## config.mk

```make
export PLATFORM = ihp-sg13g2
export DESIGN_NAME = pwm_width_capture
export DESIGN_NICKNAME = d
export VERILOG_FILES = /design/src/rtl/pwm_width_capture.sv
export SDC_FILE = /design/constraint.sdc
export NUM_CORES = 1
export LEC_CHECK = 0
export ABC_CLOCK_PERIOD_IN_PS = 1700
export BUFFER_PORTS_ARGS = -buffer_cell sg13g2_buf_2
export CAP_MARGIN = 0
export CORE_UTILIZATION = 40
export DETAILED_ROUTE_END_ITERATION = 8
export PLACE_DENSITY_LB_ADDON = 0.3
export SLEW_MARGIN = 0
export SYNTH_ARGS = -nofsm -noshare
export SYNTH_HDL_FRONTEND = slang
export SYNTH_SLANG_ARGS = --single-unit
```

## constraint.sdc

```tcl
create_clock -name clk -period 1.7 [get_ports clk]
set_input_delay 0.17 -clock clk [delete_from_list [all_inputs] [get_ports clk]]
set_output_delay 0.17 -clock clk [all_outputs]
set_load 0.005 [all_outputs]
```

## src/rtl/pwm_width_capture.sv

```systemverilog
// pwm_width_capture: recovers per-period high-time and period of an external PWM line in clk cycles.
// Define PWM_CAPTURE_FILTER_EN to insert a FILTER_LEN-sample glitch filter ahead of the edge detector.
module pwm_width_capture #(
   parameter int WIDTH      = 32,
   parameter int TIMEOUT    = 100000,
   parameter int FILTER_LEN = 4
) (
   input  logic             clk,
   input  logic             rst_n,
   input  logic             enable,
   input  logic             pwm_in,
   output logic [WIDTH-1:0] width_out,
   output logic [WIDTH-1:0] period_out,
   output logic             valid,
   output logic             stuck,
   output logic             stuck_level
);
   typedef enum logic [1:0] {IDLE, ARM, HIGH, LOW} state_t;
   localparam logic [WIDTH-1:0] TMO = WIDTH'(TIMEOUT);

   state_t           state;
   logic             sync1, s, p, lvl, rise, fall, tmo, report;
   logic [WIDTH-1:0] cnt, cnt_inc, high_len;

   if (TIMEOUT < 2 || FILTER_LEN < 1 || FILTER_LEN > 255) begin : g_bad_param
      $error("pwm_width_capture: TIMEOUT or FILTER_LEN out of range");
   end

`ifdef PWM_CAPTURE_FILTER_EN
   // p doubles as the filtered level; it flips once s has disagreed for FILTER_LEN samples
   localparam logic [7:0] FL = 8'(FILTER_LEN - 1);
   logic [7:0] fc;
   assign lvl = (s != p && fc == FL) ? s : p;
   always_ff @(posedge clk or negedge rst_n)
      if (!rst_n) fc <= '0;
      else fc <= (s == p || fc == FL) ? '0 : fc + 8'd1;
`else
   assign lvl = s;
`endif

   assign rise    = lvl & ~p;
   assign fall    = ~lvl & p;
   assign tmo     = cnt == TMO;
   assign cnt_inc = tmo ? cnt : cnt + WIDTH'(1);
   // edges beat a coincident timeout; ARM keeps re-reporting while the line stays stuck
   assign report  = enable && tmo && (state == HIGH ? !fall :
                                      state == LOW  ? !rise :
                                      state == ARM && stuck && !rise);

   always_ff @(posedge clk or negedge rst_n) begin
      if (!rst_n) begin
         sync1       <= 1'b0;
         s           <= 1'b0;
         p           <= 1'b0;
         state       <= IDLE;
         cnt         <= '0;
         high_len    <= '0;
         width_out   <= '0;
         period_out  <= '0;
         valid       <= 1'b0;
         stuck       <= 1'b0;
         stuck_level <= 1'b0;
      end else begin
         sync1 <= pwm_in;
         s     <= sync1;
         p     <= lvl;
         valid <= 1'b0;
         if (!enable) begin
            state <= IDLE;
            cnt   <= '0;
         end else begin
            case (state)
               IDLE: state <= ARM;
               ARM:
                  if (rise) begin
                     state <= HIGH;
                     cnt   <= WIDTH'(1);
                  end else if (stuck) cnt <= cnt_inc;
               HIGH: begin
                  cnt <= cnt_inc;
                  if (fall) begin
                     high_len <= cnt;
                     state    <= LOW;
                  end
               end
               LOW:
                  if (rise) begin
                     width_out  <= high_len;
                     period_out <= cnt;
                     valid      <= 1'b1;
                     stuck      <= 1'b0;
                     cnt        <= WIDTH'(1);
                     state      <= HIGH;
                  end else cnt <= cnt_inc;
               default: state <= IDLE;
            endcase
            if (report) begin
               width_out   <= '0;
               period_out  <= '0;
               stuck       <= 1'b1;
               stuck_level <= lvl;
               valid       <= 1'b1;
               cnt         <= WIDTH'(1);
               state       <= ARM;
            end
         end
      end
   end
endmodule

```

==> results_dict.tcl, run 1 <==
set metrics [dict create \
    slowest_stage "dfrbpq_1" \
    h-tree-depth 5 \
    ys.flop_type "dfrbpq_1" \
    yosysTopAreaCell "dfrbpq_1" \
    period_minus_slack_ps 1550 \
    synthTopCellsByCount "136 x dfrbpq_1, 57 x mux2_1, 55 x nor2_1" \
    ys_ff_latch 136 \
    globalRouteTotalUtil 0.0776 \
    yosysWarnings 1 \
    crit_chain "or4_1 -> or4_1 -> nor3_2 -> a21oi_2 -> buf_1 -> mux2_2" \
    crit_path_max_incr_delay_ps 260 \
    crit_required_ps 1950 \
    grt_pass1_vias 5591 \
    die-area_mm2 0.0440 \
    violations "max-fanout violations" \
    grtUsagemetal2 0.185 \
    routed_wl_mm 25.1 \
    synth_fp_nets 637 \
    hold_viol_final 0 \
    finalSetupTns_ps 0 \
    antenna_found_initial 0 \
    core-area_mm2 0.0296 \
    regArea_mm2 0.00666 \
    grt_setup_unrepaired "false" \
    initial_utilization 0.412 \
    filler_cell_count 1689 \
    dr.pass1.iters 4 \
    skew_ps 6.72 \
    fmax_mhz 645 \
    clockRootBuffer "buf_8" \
    clk_pin_slew_ps 30 \
    drive_above_1_share 0.179 \
    gp_congestion 0.526 \
    num_rows 45 \
    multi_input_area_mm2 0.00459 \
    totalPowerFinal_uw 8650 \
    antenna_left 0 \
    io_pins 71 \
    clk_latency_ps 370 \
    fin_crit_sh 0.912 \
    hold_class "in2reg" \
    first_iter_violations 346 \
    cp-end-kind "flip-flop" \
    slew_violations 0 \
    ys_seq_area_frac 0.546 \
    vias_per_cell 6.54 \
    finalSetupViolCount 0 \
    run_status "finished with violations" \
    metal3_usage 0.131 \
    drv_cap 0 \
    port_buffers 70 \
    drv_fanout 1 \
    synth.most_common_cell "dfrbpq_1" \
    grt_max_degree 17 \
    crit_type "reg2reg" \
    synth.distinct_cells 38 \
    cp-start-kind "flip-flop" \
    cts_buffer_depth 3 \
    worst_ep_arrival_time_ps 1800 \
    final_cell_area_mm2 0.0144 \
    power_density_mw_per_mm2 600 \
    top_usage_layer "Metal2" \
    postSynthAreaPerCell_um2 19.3 \
    p_leak_uw 1.05 \
    drc 0 \
    fin_cells 808 \
    dieHeight_um 210 \
    synth_area_leaders "dfrbpq_1 55%, mux2_1 8.5%, a21oi_1 4.0%" \
    syn_inst 633 \
    synthToLayoutAreaGrowth_pct 18.0 \
    post_dp_cell_area_mm2 0.0128 \
    synth_top_area_share 0.546 \
    taps 0 \
    cp_max_fo 8 \
    clock-sinks 136 \
    syn_area_mm2 0.0122 \
    cts_inserted_buffers 49 \
    dp.cells 750 \
    die_w_um 210 \
    cts_tree "done" \
    max_slew.worst_pin.slew_ps 473 \
    dp_hpwl_mm 18.9 \
    irDropWorstVdd_mv 8.14 \
    slew-limit-headroom 0.812 \
    critPathMostFrequentCell "or4_1" \
    num_vias 5283 \
    antenna_cells 0 \
    nNetsFinal 806 \
    wl_per_cell_um 31.1 \
    post-cts-setup-buffers 0 \
    grt-ovfl-total 0 \
    use_metal4 0 \
    grt_first_pass_wirelength_mm 39.3 \
]
==> per-layer routing <==
metal | routed length [µm] | up-vias
Metal2 | 12400 | 2457
Metal3 | 11900 | 152
Metal5 | 7 | -
Metal1 | - | 2672
Metal4 | 766 | 2
==> kinds of logic after synthesis <==
| group | after synthesis | share of synthesized area |
|---|---|---|
| AO/OA/AOI/OAI | 93 | 0.0740 |
| XOR/XNOR | 1 | 0.00119 |
| buffers and inverters | 83 | 0.0791 |
| flip-flops | 136 | 0.546 |
| multiplexers | 65 | 0.0978 |
| AND/OR/NAND/NOR | 255 | 0.202 |
==> power by group <==
group | switching (µW) | total (µW) | internal, µW
clock network | 1180 | 3980 | 2800
registers | 23.1 | 4410 | 4390
logic | 170 | 253 | 83.0
==> cells in the final DEF, fill, tap and decap left out, drive strengths merged <==
cell type and count:
nand3 25, nand2 22, or4 12, nand3b 7, buf 235, dlygate4sd3 1
o21ai 21, nor4 14, nand2b 8, nor3 7, mux2 65, and4 5
and3 7, a21o 9, a221oi 2, a21oi 55, inv 22, or3 6
nor2b 44, xnor2 1, dfrbpq 136, or2 2, a22oi 6, and2 10
nor2 56, nand4 30
==> final timing paths <==
path,startpoint,end,slack (ps),depth (start not counted)
min in group asynchronous,rst_n,high_len[27],220,2
setup reg to reg,cnt[27],period_out[2],150,6
setup / recovery,cnt[27],period_out[2],150,6
hold / removal,enable,cnt[23],140,4
hold reg to reg,sync1,lvl,200,0
max in group asynchronous,rst_n,high_len[3],1000,4
==> critical path: cells and delay by family (launching register included) <==
kind | cells | cell delay, ps
buf+inv | 1 | 210
simple gates | 3 | 600
compound gates | 1 | 180
mux | 1 | 180
flops | 1 | 260
==> state kept, by name, summed over array words and instances, names as in the netlist <==
register,cells
width_out,32
period_out,32
cnt,32
state,2
valid,1
stuck,1
p,1
stuck_level,1
sync1,1
lvl,1
high_len,32
==> layout make-up <==
class                      count  share of cell area
clock buffer                  49               0.104
clock inverter                 8             0.00302
multi-input combinational    414               0.319
sequential                   136               0.462
inverter                      14             0.00529
timing repair buffer         187               0.107
==> what timing repair did <==
action,in CTS,in global routing
resized for setup,0,1
hold endpoints to repair,1,0
hold buffers,1,0
setup endpoints to repair,0,1
==> stage by stage <==
| stage | utilization | setup WS, ps | hold slack (ps) |
|---|---|---|---|
| after floorplan | - | 348 | 184 |
| after global placement | 0.433 | 211 | 187 |
| after detailed placement | 0.433 | 150 | 188 |
| after CTS | 0.486 | 136 | 125 |
| after global routing | 0.486 | 31.8 | 141 |
| final | 0.486 | 150 | 140 |
No activity file was read; power rests on OpenSTA's default activity.
==> run 2: changes to the inputs <==
--- a/config.mk
+++ b/config.mk
@@ -11,6 +11,7 @@
 export CORE_UTILIZATION = 40
 export DETAILED_ROUTE_END_ITERATION = 8
 export PLACE_DENSITY_LB_ADDON = 0.3
+export REMOVE_ABC_BUFFERS = 1
 export SLEW_MARGIN = 0
 export SYNTH_ARGS = -nofsm -noshare
 export SYNTH_HDL_FRONTEND = slang
==> results_dict.tcl, run 2 (synthesis gave the netlist of run 1 again) <==
set metrics [dict create \
    run_status "finished with violations" \
    violations "max-fanout violations" \
    io_pins 71 \
    crit_chain "nand3_1 -> nor4_2 -> buf_2 -> and2_1 -> nand3_1 -> a221oi_1" \
    combPwrFrac 0.027 \
    nNetsFinal 793 \
    crit_family "simple AND/OR/NAND/NOR gates" \
    routed.top_layer "Metal5" \
    cts_inserted_buffers 49 \
    cts_buffer_depth 3 \
    antenna_found_initial 0 \
    slew_violations 0 \
    gp_congestion 0.512 \
    synthToLayoutAreaGrowth_pct 17.3 \
    wl_metal3_mm 11.0 \
    drv_fanout 1 \
    grt_max_degree 17 \
    taps 0 \
    hold_class "in2reg" \
    dr.pass1.iters 4 \
    drive_above_1_share 0.191 \
    layout_common_cells "136 x dfrbpq_1, 89 x buf_1, 79 x buf_2, 57 x mux2_1, 55 x nor2_1" \
    internal-power_uw 7270 \
    switching_share 0.155 \
    die-area_mm2 0.0440 \
    drt-metal2-wl_mm 11.7 \
    dp_hpwl_mm 17.5 \
    slew-limit-headroom 0.831 \
    p_leak_uw 1.06 \
    metal4_length_um 597 \
    wl_per_cell_um 29.4 \
    slowest_stage "nor4_2" \
    antenna_cells 0 \
    skew_ps 17.7 \
    period_minus_slack_ps 1590 \
    crit_path_max_incr_delay_ps 290 \
    hold-worst-slack_ps 92.9 \
    port_buffers 70 \
    fmax_mhz 628 \
    pwr-share-seq 0.514 \
    clock-sinks 136 \
    drv_cap 0 \
    num_rows 45 \
    p_sw_uw 1330 \
    power_density_mw_per_mm2 600 \
    globalRouteTotalUtil 0.0726 \
    clk_pin_slew_ps 30 \
    crit_type "reg2reg" \
    initial_utilization 0.412 \
    hold_viol_final 0 \
    irDropWorstVdd_mv 10.7 \
    worst_ep_arrival_time_ps 1800 \
    fin_crit_sh 0.937 \
    h-tree-depth 5 \
    drc 0 \
    clkPwrFrac 0.459 \
    clockRootBuffer "buf_8" \
    antenna_left 0 \
    final_common_cell "dfrbpq_1" \
    cp_max_fo 8 \
    cp-end-kind "flip-flop" \
    grt-ovfl-total 0 \
    max_slew.worst_pin.slew_ps 424 \
    post-cts-setup-buffers 0 \
    clk_latency_ps 380 \
    critPathMostFrequentCell "nand3_1" \
    grt_setup_unrepaired "false" \
    routed_wl_mm 23.4 \
    totalPowerFinal_uw 8600 \
    cp_num_buf_inv 1 \
    cp-start-kind "flip-flop" \
    first_iter_violations 277 \
    grt_first_pass_wirelength_mm 37.4 \
    crit_required_ps 1910 \
    finalSetupViolCount 0 \
    filler_cell_count 1669 \
    vias_per_cell 6.44 \
    die_w_um 210 \
    dieHeight_um 210 \
    core-area_mm2 0.0296 \
    grt_pass1_vias 5476 \
    cts_tree "done" \
    num_vias 5122 \
]
[run 2: layout make-up]
| type | instances | area (µm²) | share of cell area |
|---|---|---|---|
| Clock buffer | 49 | 1500 | 0.105 |
| Clock inverter | 8 | 43.5 | 0.00304 |
| Inverter | 14 | 76.2 | 0.00532 |
| Multi-Input combinational cell | 414 | 4590 | 0.320 |
| Sequential cell | 136 | 6660 | 0.465 |
| Timing Repair Buffer | 174 | 1450 | 0.101 |
[run 2: power by group through the flow]
| stage | Sequential [µW] | Clock (µW) | Combinational, µW |
|---|---|---|---|
| 5_1_grt | 4420 | 4150 | 259 |
| 2_1_floorplan | 4450 | 0 | 95.6 |
| 3_5_place_dp | 4450 | 0 | 230 |
| 3_3_place_gp | 4450 | 0 | 223 |
| 6_report | 4420 | 3950 | 232 |
| 4_1_cts | 4420 | 3990 | 233 |
[run 2: worst reg2reg max path, delay by kind of cell, from the launching register on]
kind	cells	stage delay [ps]
buf+inv	1	210
flops	1	280
compound gates	1	210
simple gates	4	730
[run 2: what timing repair did]
action	4_1_cts	5_1_grt
resized for setup	0	2
hold buffers	1	0
hold endpoints to repair	1	0
setup endpoints to repair	0	10
[run 2: stage by stage]
stage / setup WS [ps] / setup TNS (ps) / cell area, µm² / utilization / std cells
6_report: 106 / 0 / 14300 / 0.483 / 795
4_1_cts: 72.8 / 0 / 14300 / 0.483 / 795
3_5_place_dp: 88.3 / 0 / 12800 / 0.430 / 737
3_3_place_gp: 110 / 0 / 12800 / 0.430 / 737
5_1_grt: 8.76 / 0 / 14300 / 0.483 / 795
2_1_floorplan: -2250 / -135760 / 11300 / - / 564
[run 2: final timing paths]
kind | start | end | slack [ps] | depth (start not counted)
worst max-delay path | cnt[8] | cnt[15] | 110 | 6
worst min-delay path | enable | cnt[0] | 90 | 3
worst max register to register | cnt[8] | cnt[15] | 110 | 6
worst min register to register | sync1 | lvl | 200 | 0
max in group asynchronous | rst_n | cnt[14] | 1100 | 3
min in group asynchronous | rst_n | cnt[17] | 220 | 2
[run 2: routing by layer]
layer	track usage	vias to the layer above
Metal1	-	2652
Metal2	0.175	2342
Metal3	0.121	126
Metal4	0	2
Metal5	0	-
==> run 3: changes to the inputs <==
--- a/config.mk
+++ b/config.mk
@@ -5,6 +5,7 @@
 export SDC_FILE = /design/constraint.sdc
 export NUM_CORES = 1
 export LEC_CHECK = 0
+export ABC_AREA = 1
 export ABC_CLOCK_PERIOD_IN_PS = 1700
 export BUFFER_PORTS_ARGS = -buffer_cell sg13g2_buf_2
 export CAP_MARGIN = 0
==> results_dict.tcl, run 3 <==
set metrics [dict create \
    run_status "finished with violations" \
    violations "max-fanout violations" \
    gp_congestion 0.460 \
    ys_seq_area_frac 0.637 \
    regArea_mm2 0.00668 \
    cp-end-kind "flip-flop" \
    globalRouteTotalUtil 0.0701 \
    crit_cells 11 \
    taps 0 \
    cp_num_buf_inv 0 \
    max_slew.worst_pin.slew_ps 313 \
    routed_wl_mm 19.8 \
    slowest_stage "dfrbpq_2" \
    grt_pass1_vias 4932 \
    antenna_cells 0 \
    crit_family "simple AND/OR/NAND/NOR gates" \
    yosysWarnings 1 \
    synth.most_common_cell "dfrbpq_1" \
    ys_ff_latch 136 \
    hold_viol_final 0 \
    pwr-share-seq 0.517 \
    ys.flop_type "dfrbpq_1" \
    synth_top_area_share 0.637 \
    slew-limit-headroom 0.875 \
    synth_area_leaders "dfrbpq_1 64%, o21ai_1 8.0%, nand2_1 6.7%" \
    vias_per_cell 5.83 \
    worstRegToRegCells 11 \
    switching_share 0.161 \
    layout_common_cells "128 x dfrbpq_1, 100 x inv_1, 96 x nand2_1, 92 x o21ai_1, 91 x buf_1" \
    wl_metal3_mm 8.54 \
    crit_required_ps 1940 \
    die-area_mm2 0.0387 \
    drv_fanout 1 \
    cp-start-kind "flip-flop" \
    irDropWorstVdd_mv 9.88 \
    filler_cell_count 1449 \
    h-tree-depth 5 \
    postSynthAreaPerCell_um2 17.3 \
    cts_buffer_depth 3 \
    synthTopCellsByCount "136 x dfrbpq_1, 97 x nand2_1, 95 x inv_1" \
    drive_above_1_share 0.215 \
    num_rows 42 \
    hold_class "in2async" \
    grt-ovfl-total 0 \
    fin_crit_sh 0.983 \
    clkPwrFrac 0.430 \
    hold-worst-slack_ps 48.3 \
    cts_inserted_buffers 49 \
    synth.distinct_cells 23 \
    crit_chain "nand2_2 -> nor2_2 -> nand4_1 -> nor3_2 -> nand4_1 -> nor3_2 -> nand4_1 -> nor3_2 -> nand3_1 -> nand2_1 -> a21oi_1" \
    num_vias 4773 \
    drc 0 \
    port_buffers 70 \
    syn_inst 605 \
    synthToLayoutAreaGrowth_pct 29.0 \
    grt_max_degree 17 \
    io_pins 71 \
    syn_area_mm2 0.0105 \
    grt_setup_unrepaired "true" \
    dieHeight_um 197 \
    utilization 0.527 \
    p_sw_uw 1470 \
    cts_tree "done" \
    routed.top_layer "Metal5" \
    dp_hpwl_mm 14.8 \
    crit_path_max_incr_delay_ps 200 \
    clock-sinks 136 \
    slew_violations 0 \
    internal-power_uw 7680 \
    clk_pin_slew_ps 30 \
    combPwrFrac 0.052 \
    yosysTopAreaCell "dfrbpq_1" \
    antenna_left 0 \
    die_w_um 197 \
    cp_max_fo 4 \
    finalSetupViolCount 0 \
    crit_type "reg2reg" \
    drv_cap 0 \
    worst_ep_arrival_time_ps 1910 \
    antenna_found_initial 0 \
    final_common_cell "dfrbpq_1" \
    period_minus_slack_ps 1670 \
    first_iter_violations 185 \
    p_leak_uw 0.841 \
    totalPowerFinal_uw 9150 \
    power_density_mw_per_mm2 678 \
    multi_input_area_mm2 0.00315 \
    metal4_length_um 393 \
    wl_per_cell_um 24.2 \
    initial_utilization 0.409 \
    fmax_mhz 599 \
    drt-metal2-wl_mm 10.9 \
    clk_latency_ps 370 \
    skew_ps 11.6 \
    core-area_mm2 0.0256 \
    clockRootBuffer "buf_8" \
    dr.pass1.iters 4 \
    nNetsFinal 817 \
    grt_first_pass_wirelength_mm 31.8 \
]
run 3: final timing paths:
kind / from / end / slack, ps
max in group asynchronous: rst_n / width_out[15] / 1100
worst min register to register: sync1 / lvl / 190
worst max-delay path: cnt[1] / cnt[31] / 30
worst min-delay path: rst_n / sync1 / 50
worst max register to register: cnt[1] / cnt[31] / 30
min in group clk: sync1 / lvl / 190
run 3: repair_timing:
item                                    in CTS  in global routing
pin swaps                                    1                 16
endpoints found under the setup margin      10                 63
endpoints found under the hold margin        2                  0
hold buffers                                 2                  0
setup buffers                                2                 18
resized for setup                            1                 27
run 3: logic make-up after synthesis:
logic type,count (synthesis),share of synthesized area
xor+xnor,2,0.00277
simple gates,207,0.164
mux,8,0.0139
compound gates,129,0.113
buf+inv,123,0.0695
flops,136,0.637
run 3: power by group through the flow:
stage               clock network, µW  registers (µW)  logic [µW]
finish                           3940            4730         479
global route                     4160            4750         546
CTS                              3990            4740         491
detailed placement                  0            4760         485
global placement                    0            4760         479
floorplan                           0            4760         166
run 3: layer usage:
layer / track usage / vias to the layer above
Metal1: - / 2501
Metal2: 0.178 / 2203
Metal3: 0.108 / 67
Metal4: 0.00172 / 2
Metal5: 0 / -
run 3: stage by stage:
step | worst slack (ps) | cells | TNS (ps) | instance area, µm²
floorplan | -1360 | 578 | -102460 | 10300
global placement | 45.6 | 740 | 0 | 11700
detailed placement | -23.1 | 740 | -36.7 | 11700
CTS | 0.370 | 801 | 0 | 13300
global route | -137 | 819 | -655 | 13500
finish | 29.3 | 819 | 0 | 13500
run 3: cell type report:
type	instances	area share
Multi-Input combinational cell	346	0.233
Clock buffer	49	0.111
Clock inverter	8	0.00323
Sequential cell	136	0.495
Timing Repair Buffer	184	0.118
Inverter	96	0.0392
run 3: worst reg2reg max path, stage delays in order (launching register included):
cell and delay [ps]:
dfrbpq_2 200, nand2_2 60, nor2_2 70, nand4_1 130, nor3_2 130, nand4_1 160
nor3_2 130, nand4_1 170, nor3_2 200, nand3_1 150, nand2_1 80, a21oi_1 80
